[src/rtl/btn_conditioner.sv]
// Five-channel push-button conditioner: 2-flop synchronizer, per-bit debounce,
// and a per-bit press/auto-repeat pulse generator driving button_bus.
module btn_conditioner #(
  parameter int DEBOUNCE_CYCLES = 1000000,
  parameter int REPEAT_DELAY    = 50000000,
  parameter int REPEAT_PERIOD   = 20000000
) (
  input  logic       clk,
  input  logic       reset_n,
  input  logic [4:0] btn_raw,
  input  logic [4:0] repeat_en,
  output logic [4:0] button_bus,
  output logic [4:0] btn_level
);

  localparam int NB    = 5;
  localparam int MAX_A = (DEBOUNCE_CYCLES > REPEAT_DELAY) ? DEBOUNCE_CYCLES : REPEAT_DELAY;
  localparam int MAX_P = (MAX_A > REPEAT_PERIOD) ? MAX_A : REPEAT_PERIOD;
  localparam int CW    = $clog2(MAX_P + 1);

  localparam logic [CW-1:0] DEB_C  = CW'(DEBOUNCE_CYCLES);
  localparam logic [CW-1:0] RD_C   = CW'(REPEAT_DELAY);
  localparam logic [CW-1:0] RD_SAT = CW'(REPEAT_DELAY - 1);
  localparam logic [CW-1:0] RP_C   = CW'(REPEAT_PERIOD);

  typedef enum logic [1:0] {
    IDLE   = 2'd0,
    HOLD   = 2'd1,
    REPEAT = 2'd2
  } state_e;

  logic [NB-1:0] sync1_r;
  logic [NB-1:0] sync2_r;
  logic [NB-1:0] level_r;
  logic [NB-1:0] bus_r;
  logic [CW-1:0] deb_cnt_r  [NB];
  logic [CW-1:0] hold_cnt_r [NB];
  state_e        state_r    [NB];

  logic [CW-1:0] cnt_inc_s  [NB];
  logic [CW-1:0] hold_inc_s [NB];
  logic [NB-1:0] deb_done_s;
  logic [NB-1:0] rise_s;
  logic [NB-1:0] fall_s;

  assign button_bus = bus_r;
  assign btn_level  = level_r;

  // Debounce decode: rise/fall fire on the edge where btn_level is about to flip.
  always_comb begin
    cnt_inc_s  = '{default: '0};
    hold_inc_s = '{default: '0};
    deb_done_s = '0;
    rise_s     = '0;
    fall_s     = '0;
    for (int i = 0; i < NB; i++) begin
      cnt_inc_s[i]  = deb_cnt_r[i] + CW'(1);
      hold_inc_s[i] = hold_cnt_r[i] + CW'(1);
      deb_done_s[i] = (sync2_r[i] != level_r[i]) && (cnt_inc_s[i] == DEB_C);
      rise_s[i]     = deb_done_s[i] & sync2_r[i];
      fall_s[i]     = deb_done_s[i] & ~sync2_r[i];
    end
  end

  // Synchronizer chain and debounce counters / debounced level.
  always_ff @(posedge clk or negedge reset_n) begin
    if (!reset_n) begin
      sync1_r <= '0;
      sync2_r <= '0;
      level_r <= '0;
      for (int i = 0; i < NB; i++) begin
        deb_cnt_r[i] <= '0;
      end
    end else begin
      sync1_r <= btn_raw;
      sync2_r <= sync1_r;
      for (int i = 0; i < NB; i++) begin
        if (sync2_r[i] == level_r[i]) begin
          deb_cnt_r[i] <= '0;
        end else if (deb_done_s[i]) begin
          level_r[i]   <= sync2_r[i];
          deb_cnt_r[i] <= '0;
        end else begin
          deb_cnt_r[i] <= cnt_inc_s[i];
        end
      end
    end
  end

  // Press / auto-repeat FSM per bit; one counter serves as hold and period timer.
  always_ff @(posedge clk or negedge reset_n) begin
    if (!reset_n) begin
      bus_r <= '0;
      for (int i = 0; i < NB; i++) begin
        state_r[i]    <= IDLE;
        hold_cnt_r[i] <= '0;
      end
    end else begin
      for (int i = 0; i < NB; i++) begin
        bus_r[i] <= 1'b0;
        case (state_r[i])
          IDLE: begin
            hold_cnt_r[i] <= '0;
            if (rise_s[i]) begin
              bus_r[i]   <= 1'b1;
              state_r[i] <= HOLD;
            end
          end
          HOLD: begin
            if (fall_s[i]) begin
              state_r[i]    <= IDLE;
              hold_cnt_r[i] <= '0;
            end else if (hold_inc_s[i] >= RD_C) begin
              // Saturate one below the delay so a late repeat_en fires at once
              if (repeat_en[i] && !bus_r[i]) begin
                bus_r[i]      <= 1'b1;
                state_r[i]    <= REPEAT;
                hold_cnt_r[i] <= '0;
              end else begin
                hold_cnt_r[i] <= RD_SAT;
              end
            end else begin
              hold_cnt_r[i] <= hold_inc_s[i];
            end
          end
          REPEAT: begin
            if (fall_s[i]) begin
              state_r[i]    <= IDLE;
              hold_cnt_r[i] <= '0;
            end else if (!repeat_en[i]) begin
              hold_cnt_r[i] <= '0;
            end else if (hold_inc_s[i] == RP_C) begin
              bus_r[i]      <= 1'b1;
              hold_cnt_r[i] <= '0;
            end else begin
              hold_cnt_r[i] <= hold_inc_s[i];
            end
          end
          default: begin
            state_r[i]    <= IDLE;
            hold_cnt_r[i] <= '0;
          end
        endcase
      end
    end
  end

endmodule
[config.mk]
export PLATFORM = asap7
export DESIGN_NAME = btn_conditioner
export DESIGN_NICKNAME = d
export VERILOG_FILES = /design/src/rtl/btn_conditioner.sv
export SDC_FILE = /design/constraint.sdc
export NUM_CORES = 1
export LEC_CHECK = 0
export ABC_CLOCK_PERIOD_IN_PS = 2000
export BUFFER_PORTS_ARGS = -buffer_cell BUFx2_ASAP7_75t_R
export CORE_MARGIN = 2
export CORE_UTILIZATION = 45
export CORNER = WC
export CTS_CLUSTER_DIAMETER = 20
export DETAILED_ROUTE_END_ITERATION = 8
export GPL_TIMING_DRIVEN = 0
export PLACE_DENSITY = 0.65
export SLEW_MARGIN = 15
export SYNTH_ARGS = -nofsm -noshare
export SYNTH_HDL_FRONTEND = slang
export SYNTH_SLANG_ARGS = --single-unit
[constraint.sdc]
# times in ps, capacitances in fF
create_clock -name clk -period 2000 [get_ports clk]
set_input_delay 100 -clock clk [delete_from_list [all_inputs] [get_ports clk]]
set_output_delay 100 -clock clk [all_outputs]
set_load 1 [all_outputs]
# ---- After elaboration in Yosys (flattened, before gate mapping)
# Cells that the tools add are included.
# Widths: inputs -> output; s select.
dict set report op_classes {
  magnitude_cmp 5
  eq_ne 50
  addsub 10
  n_mux 115
  n_reduce_logical 30
  n_bitwise 20
}
# operator n
set ops {}
lappend ops {{$mux 26} 40}
lappend ops {{$add 26x1->26 const B} 10}
lappend ops {{$pmux 26 s2} 5}
lappend ops {{$eq 26x20->1 const B} 5}
lappend ops {{$eq 26x25->1 const B} 5}
lappend ops {{$ge 26x26->1 const B} 5}
lappend ops {{$mux 2} 25}
lappend ops {{$mux 1} 35}
lappend ops {{$ne 3x3->1 const B} 10}
lappend ops {{$pmux 2 s3} 5}
lappend ops {{$ne 2x2->1 const B} 10}
lappend ops {{$reduce_and 4->1} 5}
lappend ops {{$pmux 1 s3} 5}
lappend ops {{$and 1x1->1} 10}
lappend ops {{$eq 2x1->1 const B} 5}
lappend ops {{$eq 2x2->1 const B} 5}
lappend ops {{$logic_and 1x1->1} 10}
lappend ops {{$logic_not 2->1} 5}
lappend ops {{$not 1->1} 10}
lappend ops {{$reduce_and 2->1} 5}
lappend ops {{$eq 1x1->1} 5}
lappend ops {{$logic_not 1->1} 5}
lappend ops {{$ne 1x1->1} 5}
dict set report word_totals {
  in_bits 12
  wordCells 253
  out_inout_bits 10
  ff_bits 290
}

# ---- Depth between registers and ports, before layout
# Gate-level depths: netlist of run 1.
dict set report logic_depth {
  ltp_word 6
  depth_mapped 13
  depth_no_buf 9
}

# ---- Worst setup path before layout of run 1
# No wires, ideal clock.
dict set report synth_path {
  kind {reg2reg}
  startpoint {reg deb_cnt_r[109] (netlist bit)}
  endpoint {reg hold_cnt_r[110] (netlist bit)}
  period_less_slack_ps 752.8
  t_arrival_ps 718.8
  path_stages_with_launch 13
  required_ps 1965.9
  path_buffers 3
  setup_time_ps 34.1
  setup_slack_ps 1247.2
  cell_sequence {DFFASRHQNx1 OR5x2 OR3x1 BUFx6f OR3x2 AND5x1 AND5x2 OR4x2 OR2x2 BUFx6f NAND2x2 BUFx6f OA21x2}
}
dict set report synth_via {
  elab_chain_len 6
  elab_cells_between_ends 7
  classes_between {1 x add/sub; 1 x eq/ne; 3 x mux; 1 x bitwise; 1 x reduce/logical}
}
# item line
set synth_rtl {}
lappend synth_rtl {{from (decl)} 36} ;# logic [CW-1:0] deb_cnt_r [NB];
lappend synth_rtl {{from (signal, indexed assignment)} 84} ;# deb_cnt_r[i] <= cnt_inc_s[i];
lappend synth_rtl {{$add 26x1->26 *} 57} ;# cnt_inc_s[i] = deb_cnt_r[i] + CW'(1);
lappend synth_rtl {{$eq 26x20->1 *} 59} ;# deb_done_s[i] = (sync2_r[i] != level_r[i]) && (cnt_inc_s[i] == DEB_C);
lappend synth_rtl {{$logic_and 1x1->1 *} 59}
lappend synth_rtl {{$and 1x1->1 *} 61} ;# fall_s[i] = deb_done_s[i] & ~sync2_r[i];
lappend synth_rtl {{$mux 26, on equally long branches} {127, 110}}
lappend synth_rtl {{$pmux 26 s2 *} 101} ;# case (state_r[i])
lappend synth_rtl {{to (signal, indexed assignment)} 123} ;# hold_cnt_r[i] <= hold_inc_s[i];
lappend synth_rtl {{to (signal, indexed assignment)} 136} ;# hold_cnt_r[i] <= hold_inc_s[i];
lappend synth_rtl {{to (decl)} 37} ;# logic [CW-1:0] hold_cnt_r [NB];
# Every way passes the cells marked *; elsewhere a longest branch is shown, timed or not.
# A chain may end at the register's enable or synchronous reset.

# ---- Worst setup path after layout of run 1
dict set report layout_path {
  startpoint {reg deb_cnt_r[0] (netlist bit)}
  endpoint {reg hold_cnt_r[21] (netlist bit)}
}
# Same word-level chain as after synthesis.

==> results.toml, run 1 <==
[run_status]
status = "complete, no violations"

[timing]
skew_ps = 13.3
max_freq_mhz = 1220
finalSetupViolCount = 0
fin_crit_ps = 822
rsz0062_at_grt = "false"
relSlewSlack_pct = 63.5
tightest_slew_ps = 117
final-hold-violation-count = 0
fin_crit_sh_pct = 41.1
final.setup.tns_ps = 0
final-max-slew-violation-count = 0

[floorplanning]
boundaryPins = 22
die_w_um = 27.5
start_util_pct = 45.6
design.die.area_sq_um = 754
die_h_um = 27.5
core_sq_um = 543
row_count = 86

[critical_path]
r2r_slack_ps = 1178
slowest_delay_ps = 117
critPathRequiredTime_ps = 2093
crit_family = "simple AND/OR/NAND/NOR gates"
cp.depth = 12
path_cells = "OR5x1 > OR3x1 > BUFx3 > OR4x1 > XOR2x2 > NOR2x1 > NAND2x1 > OR3x1 > AND3x1 > BUFx2 > OA211x2 > BUFx3"
slowest_stage = "DFFASRHQNx1"
worst-path-buf-inv = 3
r2r_cells = 12
crit_type = "register to register"
critPathMaxFanout = 10
crit_arrival_ps = 915
r2r-start = "deb_cnt_r[0]"
timing.rr.end = "hold_cnt_r[21]"
cp-end-kind = "register"
start_kind = "register"

[clock_network]
clock_latency_ps = 127
cts_sinks = 290
cts_buffer_depth = 3
h-tree-depth = 1
cts_tree = "built"
postCtsSetupRepairBufs = 0
clk_pin_slew_ps = 23
cts_root_buf = "BUFx8"
cts-buffers-inserted = 19

[pwr]
p_leak_nw = 3120
power_density_nw_per_um2 = 696
ir_drop_uv = 427

[synth]
synth.cell_area_sq_um = 248
syn_inst = 1651
yosysSeqAreaShare_pct = 44.4
avgSynthCellArea_sq_um = 0.150
synth_seq_cells = 290
synth-main-ff-cell = "DFFASRHQNx1"
synth_cell_types = 46
ys_async_sr_fraction_pct = 100
yosys_warnings = 1

[finish]
layout_common_cells = "DFFASRHQNx1, TIEHIx1, OR3x1"
nets = 2011
fillCellCount = 2805
n_antenna_cell = 0
syn2layout_area_growth_pct = 11.8
drive_gt1_share_pct = 29.8
fin_cells = 2179

[routing]
first_iter_violations = 402
finalWirelength_um = 4170
drc = 0
vias = 16140
dr_wl_m3_um = 2150
wl_m2_um = 1700
viasPerCell = 7.41
dr.pass1.iters = 4
route.m4.wl_um = 243
postRouteAntennaNets = 0
wl_per_cell_um = 1.91

[grt]
grt.overflow.total = 0
grt_pass1_wl_um = 6940
grt_max_degree = 61
grt_pass1_vias = 14912
track_usage_pct = 6.50

[flow_run]
maxCapViolCount = 0

[place]
port_buffers = 21
dp_cells = 2138
hpwl_um = 2990
gp_congestion = 0.550

[min_path]
hold_end = "sync1_r[0]"
hold_path.startpoint = "btn_raw[0]"
hold_depth = 3
hp-class = "input pin to register"
==> worst max-delay path by stage <==
| stage | start | endpoint | slack [ps] |
|---|---|---|---|
| 3_3_place_gp | reset_n | hold_cnt_r[21] | 951 |
| 6_report | deb_cnt_r[0] | hold_cnt_r[21] | 1178 |
| 3_5_place_dp | deb_cnt_r[0] | hold_cnt_r[22] | 1188 |
| 5_1_grt | deb_cnt_r[0] | hold_cnt_r[21] | 1149 |
| 2_1_floorplan | deb_cnt_r[109] | hold_cnt_r[110] | 1247 |
| 4_1_cts | deb_cnt_r[0] | hold_cnt_r[22] | 1183 |
==> power breakdown <==
group,internal [mW],switching [mW]
clock network,0.0536,0.0468
registers,0.0766,0.00108
logic,0.00354,0.00786
total,0.134,0.0557
==> sequential cells by signal (all words and copies together), names as in the netlist <==
signal / flops
deb_cnt_r: 130
hold_cnt_r: 130
state_r: 10
btn_level: 5
button_bus: 5
sync1_r: 5
sync2_r: 5
==> cell usage after synthesis (64+ instances only) <==
cell type | n | area, sq um
DFFASRHQNx1 | 290 | 110
OR3x1 | 135 | 11.8
AND3x1 | 119 | 10.4
AND2x2 | 104 | 9.10
INVx1 | 103 | 4.51
OA21x2 | 92 | 9.39
NAND2x1 | 86 | 7.52
OR4x1 | 72 | 7.35
XOR2x2 | 72 | 11.5
OAI21x1 | 70 | 8.16
XNOR2x2 | 66 | 10.6
NOR2x1 | 64 | 5.60
==> logic make-up after synthesis <==
kind of cell	after synthesis	synth area share [%]
compound gates	267	12.3
xor+xnor	139	9.01
buf+inv	186	4.63
flops	290	44.4
other cells	1	0.0177
simple gates	768	29.6
==> per-layer routing <==
| layer | up-vias | GRT usage (%) | share of wire (%) |
|---|---|---|---|
| M7 | - | 0 | 0 |
| M4 | 47 | 1.04 | 5.8 |
| M6 | 0 | 0 | 0 |
| M5 | 0 | 0.929 | 1.8 |
| M2 | 9302 | 15.5 | 41 |
| M3 | 581 | 13.9 | 52 |
| M1 | 6210 | - | - |
==> worst reg2reg max path: stages, from the launching register on <==
cell	delay, ps
DFFASRHQNx1	117
OR5x1	110
OR3x1	55
BUFx3	40
OR4x1	85
XOR2x2	67
NOR2x1	22
NAND2x1	28
OR3x1	50
AND3x1	77
BUFx2	64
OA211x2	51
BUFx3	24
==> per-stage QoR <==
step	cell area (sq um)	hold slack [ps]	setup WS (ps)	utilization [%]	total power [mW]
finish	277	25.9	1178	51.0	0.193
global route	277	18.5	1149	51.0	0.200
CTS	277	0.811	1183	51.0	0.195
detailed placement	269	67.9	1188	49.6	0.0935
global placement	267	67.9	951	49.1	0.0923
floorplan	260	67.2	1247	-	0.0887
==> repair_timing <==
action / 4_1_cts / 5_1_grt
hold buffers: 10 / 2
resized for setup: 0 / 0
hold endpoints to repair: 43 / 5
setup endpoints to repair: 0 / 0
==> final cells by class <==
cell class	count	area [sq um]	share of cell area [%]
Multi-Input combinational cell	1174	126	45.6
Sequential cell	290	110	39.7
Tie cell	290	12.7	4.58
Buffer	83	6.95	2.51
Clock buffer	25	6.50	2.35
Tap cell	172	5.02	1.81
Timing Repair Buffer	38	4.69	1.70
Inverter	103	4.51	1.63
Clock inverter	4	0.350	0.126
Power figures use the tool's default switching activity.
==> run 2, diff against run 1 <==
- ABC_CLOCK_PERIOD_IN_PS: 2000 -> 760
- clock period: 2000 -> 760 ps (I/O delays scaled with it)
==> results.toml, run 2 (synthesized netlist as in run 1, its figures left out) <==
[run_status]
status = "complete, no violations"

[critical_path]
r2r_slack_ps = 12
slowest_stage = "DFFASRHQNx1"
cp-end-kind = "register"
path_cells = "OR5x1 > OR5x1 > OR3x1 > OR3x1 > XNOR2x2 > AND4x2 > NAND2x1 > BUFx3 > BUFx2 > AND3x1 > OR2x2"
r2r-start = "deb_cnt_r[67]"
start_kind = "register"
crit_type = "register to register"
r2r_cells = 11
critPathMaxFanout = 10
crit_arrival_ps = 837
critPathRequiredTime_ps = 849
timing.rr.end = "button_bus[2]"
setup.worst_path.start = "deb_cnt_r[67]"
slowest_delay_ps = 126

[timing]
finalSetupViolCount = 0
fin_crit_ps = 748
relSlewSlack_pct = 61.5
final-max-slew-violation-count = 0
max_freq_mhz = 1340
final-hold-violation-count = 0
skew_ps = 13.6
holdWs_ps = 7.86
fin_crit_sh_pct = 98.4
tightest_slew_ps = 123

[pwr]
pwr-share-comb_pct = 7.4
internal_power_uw = 355
clockPowerShare_pct = 52.3
p_sw_share_pct = 29.2
power_density_nw_per_um2 = 1780
ir_drop_uv = 1120
pwr-share-seq_pct = 40.3
p_leak_nw = 3270
switching_power_uw = 148

[floorplanning]
design.die.area_sq_um = 754
die_h_um = 27.5
core_sq_um = 543
start_util_pct = 45.6
die_w_um = 27.5
boundaryPins = 22
row_count = 86

[min_path]
hold_path.startpoint = "repeat_en[0]"
hp-class = "input pin to register"
hold_depth = 5
hold_end = "state_r[8]"

[finish]
syn2layout_area_growth_pct = 14.7
nets = 2098
layout_common_cells = "DFFASRHQNx1, TIEHIx1, BUFx2"
fin_util_pct = 52.3
top_regs = "deb_cnt_r: 130 flops, hold_cnt_r: 130 flops, state_r: 10 flops"
fillCellCount = 2830
drive_gt1_share_pct = 33.0
n_antenna_cell = 0

[grt]
grt_pass1_wl_um = 7100
grt_pass1_vias = 15281
track_usage_pct = 6.65
grt.overflow.total = 0
grt_max_degree = 61

[routing]
first_iter_violations = 367
viasPerCell = 7.29
drc = 0
wl_per_cell_um = 1.89
postRouteAntennaNets = 0
vias = 16518
dr.pass1.iters = 4
finalWirelength_um = 4280

[clock_network]
cts_tree = "built"
clk_pin_slew_ps = 24
cts_buffer_depth = 3
cts_root_buf = "BUFx8"
cts-buffers-inserted = 19
h-tree-depth = 1
clock_latency_ps = 127
cts_sinks = 290

[place]
port_buffers = 21
gp_congestion = 0.550
hpwl_um = 2990

[flow_run]
maxCapViolCount = 0
==> run 2: changes by cell type in the layout (fill, tap and decap cells not counted), sizes merged <==
cell	previous run	this run
BUF	146	233
==> run 2: stage by stage <==
step | TNS (ps) | cell area (sq um) | power, mW | worst slack [ps] | instances
finish | 0 | 284 | 0.505 | 12.1 | 2266
global route | -5.31 | 284 | 0.525 | -1.48 | 2266
CTS | 0 | 282 | 0.511 | 0.467 | 2242
detailed placement | -2034 | 269 | 0.241 | -52.4 | 2138
global placement | -62090 | 267 | 0.238 | -227 | 2133
floorplan | 0 | 260 | 0.229 | 7.17 | 1940
==> run 2: layout make-up <==
| type | count | area [sq um] | area share, % |
|---|---|---|---|
| tap | 172 | 5.02 | 1.77 |
| buffer | 82 | 7.03 | 2.47 |
| clock inverter | 4 | 0.350 | 0.123 |
| timing repair buffer | 126 | 11.4 | 4.02 |
| clock buffer | 25 | 6.50 | 2.29 |
| tie | 290 | 12.7 | 4.47 |
| sequential | 290 | 110 | 38.7 |
| multi-input combinational | 1174 | 127 | 44.6 |
| inverter | 103 | 4.51 | 1.59 |
==> run 2: how the worst max path moves through the flow <==
| stage | end | slack [ps] |
|---|---|---|
| 2_1_floorplan | hold_cnt_r[110] | 7 |
| 3_3_place_gp | hold_cnt_r[21] | -227 |
| 3_5_place_dp | hold_cnt_r[22] | -52 |
| 4_1_cts | hold_cnt_r[84] | 0.5 |
| 5_1_grt | hold_cnt_r[30] | -1 |
| 6_report | button_bus[2] | 12 |
==> run 2: layer usage <==
layer | wire (um) | GRT usage [%] | part of all wire (%) | up-vias
M5 | 79 | 0.924 | 1.8 | 0
M3 | 2210 | 14.4 | 52 | 620
M4 | 254 | 1.02 | 5.9 | 45
M1 | - | - | - | 6385
M2 | 1730 | 15.8 | 41 | 9468
M6 | 0 | 0 | 0 | 0
M7 | 0 | 0 | 0 | -
==> run 2: worst max-delay path: cells and delay by family, from the launching register on <==
| family | cells | cell delay, ps |
|---|---|---|
| xor gates and xnor gates | 1 | 46 |
| and+or+nand+nor | 8 | 450 |
| buffers and inverters | 2 | 86 |
| DFF | 1 | 126 |
==> run 2: repair_timing <==
| action | CTS | global route |
|---|---|---|
| pin swaps | 10 | 12 |
| cloned | 0 | 0 |
| hold buffers | 30 | 1 |
| setup buffers | 46 | 23 |
| endpoints found under the setup margin | 89 | 74 |
| endpoints found under the hold margin | 140 | 1 |
==> run 2: power groups by stage <==
stage	logic [mW]	clock network [mW]	registers [mW]
final	0.0372	0.264	0.204
after floorplan	0.0195	0	0.209
after global placement	0.0283	0	0.210
after CTS	0.0362	0.270	0.204
after global routing	0.0399	0.282	0.204
after detailed placement	0.0316	0	0.210
